File: config.mk
export PLATFORM = ihp-sg13g2
export DESIGN_NAME = truth_table_sweeper
export DESIGN_NICKNAME = d
export VERILOG_FILES = /design/src/rtl/tt_pkg.sv /design/src/rtl/tt_row_eval.sv /design/src/rtl/truth_table_sweeper.sv
export SDC_FILE = /design/constraint.sdc
export NUM_CORES = 1
export LEC_CHECK = 0
export ABC_AREA = 0
export BUFFER_PORTS_ARGS = -buffer_cell sg13g2_buf_2
export CAP_MARGIN = 30
export CORE_AREA = 18 18 81 84
export DETAILED_ROUTE_END_ITERATION = 8
export DIE_AREA = 0 0 99 102
export GPL_ROUTABILITY_DRIVEN = 0
export HOLD_SLACK_MARGIN = 0.1
export PLACE_DENSITY = 0.65
export SLEW_MARGIN = 5
export SYNTH_ARGS = -nofsm -noshare
export SYNTH_HDL_FRONTEND = slang
export SYNTH_SLANG_ARGS = --single-unit
export TNS_END_PERCENT = 5
File: constraint.sdc
create_clock -name clk -period 1.35 [get_ports clk]
set_input_delay 0.135 -clock clk [delete_from_list [all_inputs] [get_ports clk]]
set_output_delay 0.135 -clock clk [all_outputs]
set_load 0.01 [all_outputs]
File: src/rtl/tt_pkg.sv
// Shared definitions for the truth-table sweeper.
// Contents:
//   state_e          - sweeper FSM states
//   MODE_SOP/POS     - term-mask interpretation (minterms / maxterms)
//   rows(n)          - number of truth-table rows for n inputs (2^n)
package tt_pkg;

  typedef enum logic [1:0] {
    ST_IDLE = 2'd0,
    ST_RUN  = 2'd1,
    ST_DONE = 2'd2
  } state_e;

  localparam logic MODE_SOP = 1'b0;
  localparam logic MODE_POS = 1'b1;

  function automatic int rows(input int n);
    return 1 << n;
  endfunction

endpackage

File: src/rtl/tt_row_eval.sv
// Combinational evaluation of one truth-table row.
// Ports:
//   mask  in  rows(N_IN)  term mask, bit i belongs to row i
//   mode  in  1           MODE_SOP: f = mask[idx]; MODE_POS: f = ~mask[idx]
//   idx   in  N_IN        row index (input vector, MSB = first variable)
//   f     out 1           function value for row idx
module tt_row_eval
  import tt_pkg::*;
#(
  parameter int N_IN = 3
) (
  input  logic [rows(N_IN)-1:0] mask,
  input  logic                  mode,
  input  logic [N_IN-1:0]       idx,
  output logic                  f
);

  // In POS form a set mask bit marks a maxterm, i.e. a row where f is 0.
  assign f = (mode == MODE_POS) ? ~mask[idx] : mask[idx];

endmodule

File: src/rtl/truth_table_sweeper.sv
// Sequential truth-table sweeper for an N_IN-input Boolean function.
// Latches a term mask and mode on start, then streams every row in
// ascending order over a valid/ready interface, counting rows with f=1.
// Ports:
//   clk, rst_n   clock and asynchronous active-low reset
//   start        begin a sweep (honoured only when idle)
//   abort        cancel a running sweep (no done pulse)
//   cfg_mask     term mask, bit i refers to row i
//   cfg_mode     0 = sum-of-products, 1 = product-of-sums
//   busy         high while running or signalling done
//   out_valid    row available (suppressed in the cycle abort is high)
//   out_ready    consumer accepts the current row
//   out_idx      current row index (= input vector)
//   out_f        function value for out_idx
//   done         one-cycle pulse after the last row is accepted
//   ones_count   accepted rows with f=1 in the current or last sweep
module truth_table_sweeper
  import tt_pkg::*;
#(
  parameter int N_IN = 3
) (
  input  logic                  clk,
  input  logic                  rst_n,
  input  logic                  start,
  input  logic                  abort,
  input  logic [rows(N_IN)-1:0] cfg_mask,
  input  logic                  cfg_mode,
  output logic                  busy,
  output logic                  out_valid,
  input  logic                  out_ready,
  output logic [N_IN-1:0]       out_idx,
  output logic                  out_f,
  output logic                  done,
  output logic [N_IN:0]         ones_count
);

  localparam int ROWS = rows(N_IN);
  localparam logic [N_IN-1:0] LAST_IDX = N_IN'(ROWS - 1);

  state_e              state_q, state_d;
  logic [N_IN-1:0]     idx_q, idx_d;
  logic [ROWS-1:0]     mask_q, mask_d;
  logic                mode_q, mode_d;
  logic [N_IN:0]       ones_q, ones_d;
  logic                row_f;
  logic                beat;

  tt_row_eval #(
    .N_IN (N_IN)
  ) u_row_eval (
    .mask (mask_q),
    .mode (mode_q),
    .idx  (idx_q),
    .f    (row_f)
  );

  // abort gates valid combinationally so a cancelled row is never handed over.
  assign out_valid  = (state_q == ST_RUN) & ~abort;
  assign beat       = out_valid & out_ready;
  assign busy       = (state_q != ST_IDLE);
  assign done       = (state_q == ST_DONE);
  assign out_idx    = idx_q;
  assign out_f      = row_f;
  assign ones_count = ones_q;

  always_comb begin
    state_d = state_q;
    idx_d   = idx_q;
    mask_d  = mask_q;
    mode_d  = mode_q;
    ones_d  = ones_q;
    case (state_q)
      ST_IDLE: begin
        if (start) begin
          mask_d  = cfg_mask;
          mode_d  = cfg_mode;
          idx_d   = '0;
          ones_d  = '0;
          state_d = ST_RUN;
        end
      end
      ST_RUN: begin
        if (abort) begin
          state_d = ST_IDLE;
        end else if (beat) begin
          ones_d = ones_q + (N_IN+1)'(row_f);
          // idx is held on the last row so it never wraps within a sweep.
          if (idx_q == LAST_IDX) begin
            state_d = ST_DONE;
          end else begin
            idx_d = idx_q + N_IN'(1);
          end
        end
      end
      ST_DONE: begin
        state_d = ST_IDLE;
      end
      default: begin
        state_d = ST_IDLE;
      end
    endcase
  end

  always_ff @(posedge clk or negedge rst_n) begin
    if (!rst_n) begin
      state_q <= ST_IDLE;
      idx_q   <= '0;
      mask_q  <= '0;
      mode_q  <= 1'b0;
      ones_q  <= '0;
    end else begin
      state_q <= state_d;
      idx_q   <= idx_d;
      mask_q  <= mask_d;
      mode_q  <= mode_d;
      ones_q  <= ones_d;
    end
  end

endmodule

# Word-level counts from Yosys, hierarchy flattened

Cells that the tools add are included.

Reduce and logical (&&, ||, !) cells: 7
Multiplexer cells: 17
Order comparisons: 1
Add/subtract/negate cells: 2
Equality and inequality tests: 9
Bitwise gates (word level): 4

Operator list:

| cell                                                  | number |
|---|---|
| 2-to-1 mux 3 bit                                      | 4 |
| 2-to-1 mux 4 bit                                      | 3 |
| 2-to-1 mux 2 bit                                      | 4 |
| inequality test 2 bit, second input constant          | 4 |
| case mux 4 bit (2 select lines)                       | 1 |
| case mux 3 bit (2 select lines)                       | 1 |
| AND reduction 5 bit                                   | 1 |
| adder 4 x 1 -> 4 bit                                  | 1 |
| < comparator 3 x 4 -> 1 bit, second input constant    | 1 |
| case mux 2 bit (2 select lines)                       | 1 |
| AND reduction 4 bit                                   | 1 |
| nonzero test 2 bit                                    | 2 |
| adder 3 x 1 -> 3 bit, second input constant           | 1 |
| binary-select mux 1 bit (select 3 bit)                | 1 |
| == test 3 bit, second input constant                  | 1 |
| inequality test 3 x 2 -> 1 bit, second input constant | 1 |
| inequality test 3 bit, second input constant          | 1 |
| AND reduction 3 bit                                   | 1 |
| bitwise AND 1 bit                                     | 2 |
| == test 2 x 1 -> 1 bit, second input constant         | 1 |
| == test 2 bit, second input constant                  | 1 |
| zero test 2 bit                                       | 1 |
| 2-to-1 mux 1 bit                                      | 2 |
| inverter 1 bit                                        | 2 |
| AND reduction 2 bit                                   | 1 |

Word-level logic and storage cells: 45
Register bits: 18

# Depth between registers and ports, before layout

Gate-level depths: netlist of run 1.

Word-level depth: 8
Mapped depth: 7
Depth with buffers taken out: 6

# Cells and area by module

A second synthesis of run 1 with hierarchy kept.

Cell total of the unflattened synthesis: 73
Area, all modules: 1634.8 um2

By module, submodules not included:

| module              | cells each | area an instance (um2) | instances |
|---|---|---|---|
| truth_table_sweeper | 67         | 1509.6                 | 1 |
| tt_row_eval         | 6          | 125.2                  | 1 |

# Least setup slack after synthesis of run 1

Ideal clock, no wire load.

Path kind: flip-flop to flip-flop
Start: reg idx_q[0] (netlist: out_idx[0])
End: reg ones_q[1] (netlist: ones_count[1])
Clock period less this slack: 1219 ps
Library setup time: 126 ps
Arrival: 1093 ps
Required time: 1224 ps
Slack: 131 ps
Cell stages (with the launch flop): 7
Cells stage by stage: dfrbpq_1 buf_16 mux4_1 mux2_1 xnor2_1 or3_1 a21oi_2

Longest elaborated chain between the ends: 8

Ends and longest elaborated chain:

| item                                       | RTL line                   | text |
|---|---|---|
| from (decl)                                | truth_table_sweeper.sv:41  | `logic [N_IN-1:0] idx_q, idx_d;` |
| from (signal assigned)                     | truth_table_sweeper.sv:113 | `idx_q <= idx_d;` |
| binary-select mux 1 bit (select 3 bit) (*) | tt_row_eval.sv:19          | `assign f = (mode == MODE_POS) ? ~mask[idx] : mask[idx];` |
| 2-to-1 mux 1 bit (not written as such) (*) | tt_row_eval.sv:19          |  |
| inverter 1 bit                             | tt_row_eval.sv:19          |  |
| 2-to-1 mux 1 bit (*)                       | tt_row_eval.sv:19          |  |
| adder 4 x 1 -> 4 bit (*)                   | truth_table_sweeper.sv:86  | `ones_d = ones_q + (N_IN+1)'(row_f);` |
| 2-to-1 mux 4 bit (*)                       | truth_table_sweeper.sv:85  | `end else if (beat) begin` |
| 2-to-1 mux 4 bit (*)                       | truth_table_sweeper.sv:83  | `if (abort) begin` |
| case mux 4 bit (2 select lines) (*)        | truth_table_sweeper.sv:72  | `case (state_q)` |
| to (signal assigned)                       | truth_table_sweeper.sv:116 | `ones_q <= ones_d;` |
| to (decl)                                  | truth_table_sweeper.sv:44  | `logic [N_IN:0] ones_q, ones_d;` |

Every way passes the cells marked *; elsewhere a longest branch is shown, timed or not. The select of a mux whose other input is x is not followed.
A chain may end at the register's enable or synchronous reset.

# Final worst setup path of run 1

Start: reg idx_q[2] (netlist: out_idx[2])
End: reg ones_q[2] (netlist: ones_count[2])

Same word-level chain as after synthesis.

==> results of run 1 <==
report_power, final:
group / total [W] / switching (W) / internal, W
Sequential: 0.000961 / 0.0000814 / 0.000880
Clock: 0.000195 / 0.000117 / 0.0000780
Combinational: 0.000416 / 0.000188 / 0.000228
area by class of cell:
type,instances,area [µm²],share of cell area (%)
flip-flops and latches,18,882,46.4
inverters,5,29.0,1.53
clock inverters,2,10.9,0.573
clock buffers,5,45.4,2.39
repair buffers,33,294,15.5
multi-input cells,47,639,33.6
registers in the layout, summed over array words and instances (netlist names):
register,cells
mask_q,8
mode_q,1
ones_count,4
out_idx,3
state_q,2
worst paths after layout:
kind	endpoint	slack, ns	depth (start not counted)
worst max register to register	ones_count[2]$_DFFE_PN0P_	0.10	6
worst min-delay path	mask_q[1]$_DFFE_PN0P_	0.13	2
worst max-delay path	ones_count[2]$_DFFE_PN0P_	0.10	6
max in group asynchronous	ones_count[3]$_DFFE_PN0P_	0.90	2
min in group asynchronous	mask_q[0]$_DFFE_PN0P_	0.18	1
worst min register to register	state_q[1]$_DFFE_PN0P_	0.32	1
critical path, stage by stage (launching register included):
cell and delay [ns]:
dfrbpq_1 0.25, mux4_1 0.25, mux2_1 0.12, xnor2_1 0.12
buf_1 0.14, or3_1 0.17, a21oi_2 0.07
metal layers:
metal | GRT usage, % | vias up
Metal5 | 0 | -
Metal3 | 6.13 | 0
Metal4 | 0 | 0
Metal2 | 11.8 | 273
Metal1 | - | 351
placed cells by master (no fill, tap or decap), drive strengths merged:
| master | Yosys | layout |
|---|---|---|
| xnor2 | 1 | 1 |
| inv | 5 | 7 |
| and4 | 1 | 1 |
| o21ai | 4 | 4 |
| or3 | 3 | 3 |
| mux4 | 2 | 2 |
| or2 | 1 | 1 |
| nor3 | 1 | 1 |
| nand3 | 2 | 2 |
| dlygate4sd3 | 0 | 1 |
| a21oi | 8 | 8 |
| nor4 | 1 | 1 |
| nand2 | 2 | 2 |
| buf | 2 | 37 |
| nand2b | 2 | 2 |
| nor2 | 2 | 2 |
| dfrbpq | 18 | 18 |
| nand3b | 2 | 2 |
| mux2 | 11 | 11 |
| nor2b | 1 | 1 |
| a21o | 1 | 1 |
| nand4 | 2 | 2 |
cell families (layout without fill, tap and decap cells):
kind of cell    count (synthesis)  after routing  synth area share [%]
xor+xnor                        1              1                 0.906
compound gates                 13             13                  8.61
buf+inv                         7             45                  5.10
flops                          18             18                  55.0
mux                            13             13                  17.3
simple gates                   20             20                  13.0
timing repair:
item,in CTS,in global routing
endpoints found under the setup margin,1,0
hold buffers,1,0
setup buffers,1,0
endpoints found under the hold margin,1,0
per-stage QoR:
step | hold WS (ns) | cell area (µm²) | setup slack (ns)
after floorplan | 0.195 | 1600 | 0.131
after global placement | 0.271 | 1820 | 0.177
after detailed placement | 0.272 | 1820 | 0.153
after CTS | 0.124 | 1900 | 0.116
after global routing | 0.110 | 1900 | 0.0423
final | 0.130 | 1900 | 0.105
==> results.md, run 1 <==
* Final Util at 47.4%
* WL final at 2760 µm
* Die width at 99 µm
* Mapped Cells at 72
* Crit path capture type: flip-flop
* IO Port Bufs at 24
* Setup TNS at 0 ns
* First-pass GRT wire length at 4510 µm
* CP Data Arrival Time at 1.32 ns
* Final setup skew at 0.00442 ns
* Cts bufs inserted at 5
* Number of max-fanout violations in the final report at 0
* H-tree depth at 2
* RSZ-0062 raised after global routing: no
* Initial DRT Pass Iterations at 4
* Number of synthesized register bits at 18
* Top-Level Pins at 25
* Endpoints failing hold at 0
* Share of post-route cells with drive strength above 1 at 33.6%
* Worst-Skew Late Latency at 0.19 ns
* DRC violations left at 0
* YS warnings at 1
* Top Layer Used: Metal3
* N_taps at 0
* Hold/Removal Path Class: in -> reg
* Number of global-route vias before repair at 686
* Startpoint types: flip-flop
* Initial Util at 40.0%
* Final net count at 124
* Worst Path Max Fanout at 7
* WL Metal3 at 1090 µm
* Setup-failing EPs final at 0
* Rows at 17
* Core ar. at 4010 µm²
* Root buffer cell: buf_2
* Min-delay src: cfg_mask[1]
* Antenna violations before repair at 0
* Critical path required time at 1.42 ns
* Metal4 Wirelength at 0 µm
* Worst Setup SP: out_idx[2]$_DFFE_PN0P_
* Post-DR vias/cell at 5.67
* Count leader, synth: dfrbpq_1
* Mean routed wirelength per cell at 25.1 µm
* Post-synth top area share at 55.0%
* Tot Pwr at 0.00157 W
* Fmax at 0.803 GHz
* Register area share after synthesis at 55.0%
* Syn_area_per_cell at 22.3 µm²
* Status: finished clean
* Leakage power at 142 nW
* Post-Syn Area at 1600 µm²
* Total global routing overflow at 0
* DP Wirelength at 2160 µm
* Synth top area cells: dfrbpq_1 (55%), mux2_1 (11%), mux4_1 (4.8%), a21oi_1 (2.8%), buf_16 (2.8%)
* Slew HR at 92.4%
* Synthesis-to-finish area growth at 18.6%
* All-Layer GR Usage at 4.34%
* Routed Metal2 length at 1670 µm
* N_diodes at 0
* Clk pin slew, worst setup/hold paths at 0.06 ns
* Maximum vdd ir drop at 7.94 mV
* Post_cts resized at 0
* Synth Net Count at 86
* Vias at 624
* Detailed Route Iter0 Violations at 38
* Minimum clock period at 1.25 ns
* Largest net degree at the start of global routing at 9
* Setup CP Type: reg -> reg
* Clock Sinks at 18
* Fillcell total at 234
* Primary FF master, synth: dfrbpq_1
* Final Non-Filler Cells at 110
* Placed Cells at 101
* Die Ht at 102 µm
* CTS tree: done
* Max_cap viols at 0
* Post-route ant nets at 0
* Final period util at 92.2%
* Netlist cell types at 26
* Reg-to-reg startpoint: out_idx[2]$_DFFE_PN0P_
* Worst Tran Pin Value at 0.190 ns
* Die area at 10100 µm²
* Max-slew violations at 0
* Pwr/cell area at 828 nW/µm²
* Synth cell count leaders: dfrbpq_1 (18), mux2_1 (10), a21oi_1 (5)
* Yosys top cell by area: dfrbpq_1
* Clock Path Buffers at 2
Note: power is estimated with default switching activity, not from simulation.
==> run 2, diff against run 1 <==
--- a/config.mk
+++ b/config.mk
@@ -13,7 +13,7 @@
 export DIE_AREA = 0 0 99 102
 export GPL_ROUTABILITY_DRIVEN = 0
 export HOLD_SLACK_MARGIN = 0.1
-export PLACE_DENSITY = 0.65
+export PLACE_DENSITY = 0.75
 export SLEW_MARGIN = 5
 export SYNTH_ARGS = -nofsm -noshare
 export SYNTH_HDL_FRONTEND = slang
==> run 2 against run 1 <==
Against the previous run: sequential share of layout area fell by 0.18 points; highest routed layer is now Metal4; clock power hardly changed; largest cell class unchanged; sequential power hardly changed; largest power group unchanged; first-iteration DRC count is 18% lower; critical path type unchanged; critical path depth unchanged.
==> results.md, run 2 (synthesized netlist as in run 1, its figures left out) <==
* Maximum vdd ir drop at 5.73 mV (-28%)
* Antenna violations before repair at 0 (unchanged)
* H-tree depth at 2 (unchanged)
* Fillcell total at 231 (-1.3%)
* Commonest non-fill, non-tap cells in the layout: buf_2 (30), dfrbpq_1 (18), mux2_1 (10)
* Cts bufs inserted at 5 (unchanged)
* Final setup skew at 0.00626 ns (+0.00183 ns)
* Die area at 10100 µm² (unchanged)
* Final net count at 125 (+0.81%)
* Max_cap viols at 0 (unchanged)
* Number of max-fanout violations in the final report at 0 (unchanged)
* Setup TNS at 0 ns (unchanged)
* Final Util at 47.6% (+0.18 points)
* Startpoint types: flip-flop
* IO Port Bufs at 24 (unchanged)
* Status: finished clean
* Max reg flops at 8 (unchanged)
* DRC violations left at 0 (unchanged)
* Mean routed wirelength per cell at 24.9 µm (-0.86%)
* CTS tree: done
* WL final at 2760 µm (about the same)
* Setup CP Type: reg -> reg
* Post-DR vias/cell at 5.65 (-0.42%)
* CP Data Arrival Time at 1.33 ns (about the same)
* N_taps at 0 (unchanged)
* Worst reg2reg path endpoint: ones_count[3]$_DFFE_PN0P_
* Worst Tran Pin Value at 0.222 ns (+0.0321 ns)
* Reg2Reg Setup Slack at 0.09 ns (-0.02 ns)
* Largest net degree at the start of global routing at 9 (unchanged)
* DP Wirelength at 2140 µm (-0.65%)
* WHS Path Cells at 2 (unchanged)
* Leakage power at 143 nW (+0.35%)
* All-Layer GR Usage at 4.24% (-0.094 points)
* First-pass GRT wire length at 4340 µm (-3.7%)
* Root buffer cell: buf_2
* Most flop-heavy register: mask_q
* Minimum clock period at 1.26 ns (+0.0166 ns)
* Pwr/cell area at 831 nW/µm² (+0.44%)
* Crit path capture type: flip-flop
* Vias at 627 (+0.48%)
* Final setup margin at 0.0882 ns (-0.0166 ns)
* Clock Sinks at 18 (unchanged)
* Die width at 99 µm (unchanged)
* Final period util at 93.5% (+1.2 points)
* Total global routing overflow at 0 (unchanged)
* Commonest non-fill, non-tap cell in the layout: buf_2
* Hold/Removal Path Class: in -> reg
* Min-delay src: cfg_mask[6]
* Endpoints failing hold at 0 (unchanged)
* Max-slew violations at 0 (unchanged)
* Clk pin slew, worst setup/hold paths at 0.06 ns (about the same)
* Initial DRT Pass Iterations at 2 (-2)
* Number of global-route vias before repair at 667 (-2.8%)
* Initial Util at 40.0% (unchanged)
* Post-route ant nets at 0 (unchanged)
* N_diodes at 0 (unchanged)
* Worst Path Max Fanout at 7 (unchanged)
* RSZ-0062 raised after global routing: no
* Worst r2r path cells at 6 (unchanged)
* Top-Level Pins at 25 (unchanged)
* Worst-Skew Late Latency at 0.19 ns (about the same)
* Setup-failing EPs final at 0 (unchanged)
* Slew HR at 91.1% (-1.3 points)
* Die Ht at 102 µm (unchanged)
* Hold Slack at 0.130 ns (-0.000336 ns)
* Post_cts resized at 0 (unchanged)
* Clock Path Buffers at 2 (unchanged)
* Critical path required time at 1.42 ns (about the same)
* Rows at 17 (unchanged)
* Core ar. at 4010 µm² (unchanged)
* Detailed Route Iter0 Violations at 31 (-18%)
* Synthesis-to-finish area growth at 19.0%
* Placement Setup Slack at 0.0990 ns (-0.0535 ns)
* Hold EP: mask_q[6]$_DFFE_PN0P_
* Reg-to-reg startpoint: out_idx[0]$_DFFE_PN0P_
* Share of post-route cells with drive strength above 1 at 33.3% (-0.30 points)
* Fmax at 0.792 GHz (-1.3%)
## run 2: power breakdown
group	switching, W	total, W	internal, W
Sequential	0.0000787	0.000958	0.000879
Clock	0.000118	0.000196	0.0000780
Combinational	0.000193	0.000431	0.000238
## run 2: metrics by stage
stage	power, W	cells	area, µm²
final	0.00159	111	1910
after global routing	0.00166	111	1910
after CTS	0.00159	111	1910
after detailed placement	0.00138	102	1830
after global placement	0.00137	102	1830
after floorplan	0.00127	72	1600
## run 2: final cells by class
cell class,instances,area [µm²],area share (%)
clock buffers,5,45.4,2.38
inverters,5,29.0,1.52
flip-flops and latches,18,882,46.2
multi-input cells,47,639,33.5
repair buffers,34,301,15.8
clock inverters,2,10.9,0.571
## run 2: how the worst max path moves through the flow
stage,end,cells after the start,slack [ns],from
4_1_cts,ones_count[3]$_DFFE_PN0P_,6,0.11,out_idx[0]$_DFFE_PN0P_
6_report,ones_count[3]$_DFFE_PN0P_,6,0.09,out_idx[0]$_DFFE_PN0P_
3_5_place_dp,ones_count[3]$_DFFE_PN0P_,5,0.1,out_idx[0]$_DFFE_PN0P_
5_1_grt,ones_count[3]$_DFFE_PN0P_,7,0.003,out_idx[2]$_DFFE_PN0P_
2_1_floorplan,ones_count[1]$_DFFE_PN0P_,6,0.13,out_idx[0]$_DFFE_PN0P_
3_3_place_gp,ones_count[3]$_DFFE_PN0P_,5,0.16,out_idx[0]$_DFFE_PN0P_
## run 2: metal layers
| layer | part of all wire (%) | vias to the layer above | wire length (µm) | track usage, % |
|---|---|---|---|---|
| Metal2 | 54 | 271 | 1500 | 10.5 |
| Metal1 | - | 354 | - | - |
| Metal5 | 0 | - | 0 | 0 |
| Metal4 | 0.47 | 0 | 13 | 0 |
| Metal3 | 45 | 2 | 1250 | 6.80 |
## run 2: worst max-delay path, cell delays in order, from the launching register on
cell      delay, ns
dfrbpq_1       0.27
mux4_1         0.26
mux2_1         0.12
xnor2_1        0.13
buf_2          0.13
or3_1          0.16
a21oi_2        0.07
## run 2: what timing repair did
action | CTS | global route
endpoints found under the setup margin | 1 | 0
setup buffers | 1 | 0
hold buffers | 1 | 0
hold endpoints to repair | 1 | 0
==> run 3, diff against run 2 <==
--- a/config.mk
+++ b/config.mk
@@ -14,6 +14,7 @@
 export GPL_ROUTABILITY_DRIVEN = 0
 export HOLD_SLACK_MARGIN = 0.1
 export PLACE_DENSITY = 0.75
+export REMOVE_ABC_BUFFERS = 1
 export SLEW_MARGIN = 5
 export SYNTH_ARGS = -nofsm -noshare
 export SYNTH_HDL_FRONTEND = slang
==> constraint.sdc (replaced) <==
create_clock -name clk -period 1.35 [get_ports clk]
set_input_delay 0.135 -clock clk [delete_from_list [all_inputs] [get_ports clk]]
set_output_delay 0.135 -clock clk [all_outputs]
set_load 0.05 [all_outputs]
==> run 3 against run 2 <==
Against the previous run: clock power down 2%; die area unchanged; core utilization down 0.27 points; cell count down 1.8%; sequential share of layout area up 0.46 points; combinational power up 30%; critical path type unchanged.
==> results.md, run 3 (synthesized netlist as in run 1, its figures left out) <==
* Worst Tran Pin Value at 0.229 ns (+0.00648 ns)
* All-Layer GR Usage at 4.23% (-0.010 points)
* Clock Path Buffers at 2 (unchanged)
* Setup TNS at 0 ns (unchanged)
* CP Data Arrival Time at 1.31 ns (-0.02 ns)
* Antenna violations before repair at 0 (unchanged)
* Maximum vdd ir drop at 4.49 mV (-22%)
* Slew HR at 90.9% (-0.26 points)
* DP Wirelength at 2220 µm (+3.7%)
* N_diodes at 0 (unchanged)
* Setup-failing EPs final at 0 (unchanged)
* Worst reg2reg path endpoint: ones_count[2]$_DFFE_PN0P_
* Endpoints failing hold at 0 (unchanged)
* Root buffer cell: buf_2
* Max-slew violations at 0 (unchanged)
* Number of max-fanout violations in the final report at 0 (unchanged)
* Commonest non-fill, non-tap cells in the layout: buf_2 (30), dfrbpq_1 (16), mux2_1 (10)
* Worst-Skew Late Latency at 0.19 ns (about the same)
* IO Port Bufs at 24 (unchanged)
* Critical path required time at 1.42 ns (about the same)
* Worst Setup SP: out_idx[2]$_DFFE_PN0P_
* Final setup margin at 0.106 ns (+0.0174 ns)
* Worst Setup EP: ones_count[2]$_DFFE_PN0P_
* Top-Level Pins at 25 (unchanged)
* Fillcell total at 238 (+3.0%)
* Final net count at 123 (-1.6%)
* Synthesis-to-finish area growth at 18.3%
* Max_cap viols at 0 (unchanged)
* Mean routed wirelength per cell at 25.8 µm (+3.7%)
* CTS tree: done
* Placed Cells at 100 (-2.0%)
* H-tree depth at 2 (unchanged)
* Setup CP Type: reg -> reg
* Final Util at 47.3% (-0.27 points)
* Most flop-heavy register: mask_q
* Startpoint types: flip-flop
* Worst Path Max Fanout at 7 (unchanged)
* Share of post-route cells with drive strength above 1 at 35.8% (+2.4 points)
* Clock Sinks at 18 (unchanged)
* Worst r2r path cells at 6 (unchanged)
* Die width at 99 µm (unchanged)
* Final period util at 92.2% (-1.3 points)
* WL final at 2810 µm (+1.8%)
* Initial DRT Pass Iterations at 4 (+2)
* Minimum clock period at 1.24 ns (-0.0174 ns)
* Die Ht at 102 µm (unchanged)
* Hold/Removal Path Class: in -> async
* Placement Setup Slack at 0.0756 ns (-0.0235 ns)
* Crit path capture type: flip-flop
* Final setup skew at 0.00689 ns (+0.000636 ns)
* First-pass GRT wire length at 4500 µm (+3.7%)
* Leakage power at 141 nW (-0.88%)
* Number of global-route vias before repair at 683 (+2.4%)
* DRC violations left at 0 (unchanged)
* Largest net degree at the start of global routing at 9 (unchanged)
* Max reg flops at 8 (unchanged)
* Post-DR vias/cell at 5.70 (+0.86%)
* Post-route ant nets at 0 (unchanged)
* Commonest non-fill, non-tap cell in the layout: buf_2
* Clk pin slew, worst setup/hold paths at 0.06 ns (about the same)
* Vias at 621 (-0.96%)
* Status: finished clean
* N_taps at 0 (unchanged)
* RSZ-0062 raised after global routing: no
* Reg-to-reg startpoint: out_idx[2]$_DFFE_PN0P_
* Reg2Reg Setup Slack at 0.11 ns (+0.02 ns)
* Rows at 17 (unchanged)
* Final Non-Filler Cells at 109 (-1.8%)
* Initial Util at 40.0% (unchanged)
* Total global routing overflow at 0 (unchanged)
* Core ar. at 4010 µm² (unchanged)
* Pwr/cell area at 905 nW/µm² (+8.8%)
* Cts bufs inserted at 5 (unchanged)
* Detailed Route Iter0 Violations at 29 (-6.5%)
* Die area at 10100 µm² (unchanged)
* Tot Pwr at 0.00172 W (+8.2%)
* Fmax at 0.804 GHz (+1.4%)
## run 3: cell types whose count changed in the layout (fill, tap and decap cells not counted)
| cell | delta |
|---|---|
| dfrbpq_2 | +2 |
| buf_1 | -2 |
| dfrbpq_1 | -2 |
## run 3: worst min-delay path by stage
| stage | end | start | cells past startpoint | slack (ns) |
|---|---|---|---|---|
| after global routing | mask_q[0]$_DFFE_PN0P_ | rst_n | 1 | 0.11 |
| after detailed placement | state_q[1]$_DFFE_PN0P_ | abort | 2 | 0.27 |
| after CTS | mask_q[7]$_DFFE_PN0P_ | rst_n | 1 | 0.13 |
| after global placement | state_q[1]$_DFFE_PN0P_ | abort | 2 | 0.27 |
| final | mask_q[0]$_DFFE_PN0P_ | rst_n | 1 | 0.13 |
| after floorplan | state_q[1]$_DFFE_PN0P_ | abort | 1 | 0.20 |
## run 3: final cells by class
type | count | area, µm² | area share (%)
repair buffers | 32 | 287 | 15.1
clock inverters | 2 | 10.9 | 0.574
inverters | 5 | 29.0 | 1.53
flip-flops and latches | 18 | 885 | 46.7
multi-input cells | 47 | 639 | 33.7
clock buffers | 5 | 45.4 | 2.39
## run 3: layer usage
layer	vias to the layer above	GRT usage (%)	routed length [µm]
Metal4	0	0	31
Metal5	-	0	0
Metal3	8	6.80	1230
Metal1	352	-	-
Metal2	261	10.5	1540
## run 3: where the power goes
part / switching, W / total, W / internal, W
Sequential: 0.0000798 / 0.000964 / 0.000884
Clock: 0.000114 / 0.000192 / 0.0000779
Combinational: 0.000330 / 0.000560 / 0.000230
Total: 0.000524 / 0.00172 / 0.00119
## run 3: timing repair
item / CTS / global route
setup buffers: 1 / 0
hold buffers: 1 / 0
pin swaps: 1 / 0
resized for setup: 0 / 2
endpoints found under the setup margin: 1 / 4
hold endpoints to repair: 1 / 0
## run 3: critical path, cell delays in order (launching register included)
cell      delay [ns]
dfrbpq_2        0.24
mux4_1          0.24
mux2_1          0.12
xnor2_1         0.13
buf_1           0.15
or3_1           0.17
a21oi_2         0.07
## run 3: per-stage QoR
stage / cell area [µm²] / hold WS [ns]
after detailed placement: 1810 / 0.272
after global placement: 1810 / 0.270
after global routing: 1900 / 0.112
final: 1900 / 0.130
after CTS: 1890 / 0.125
after floorplan: 1550 / 0.195
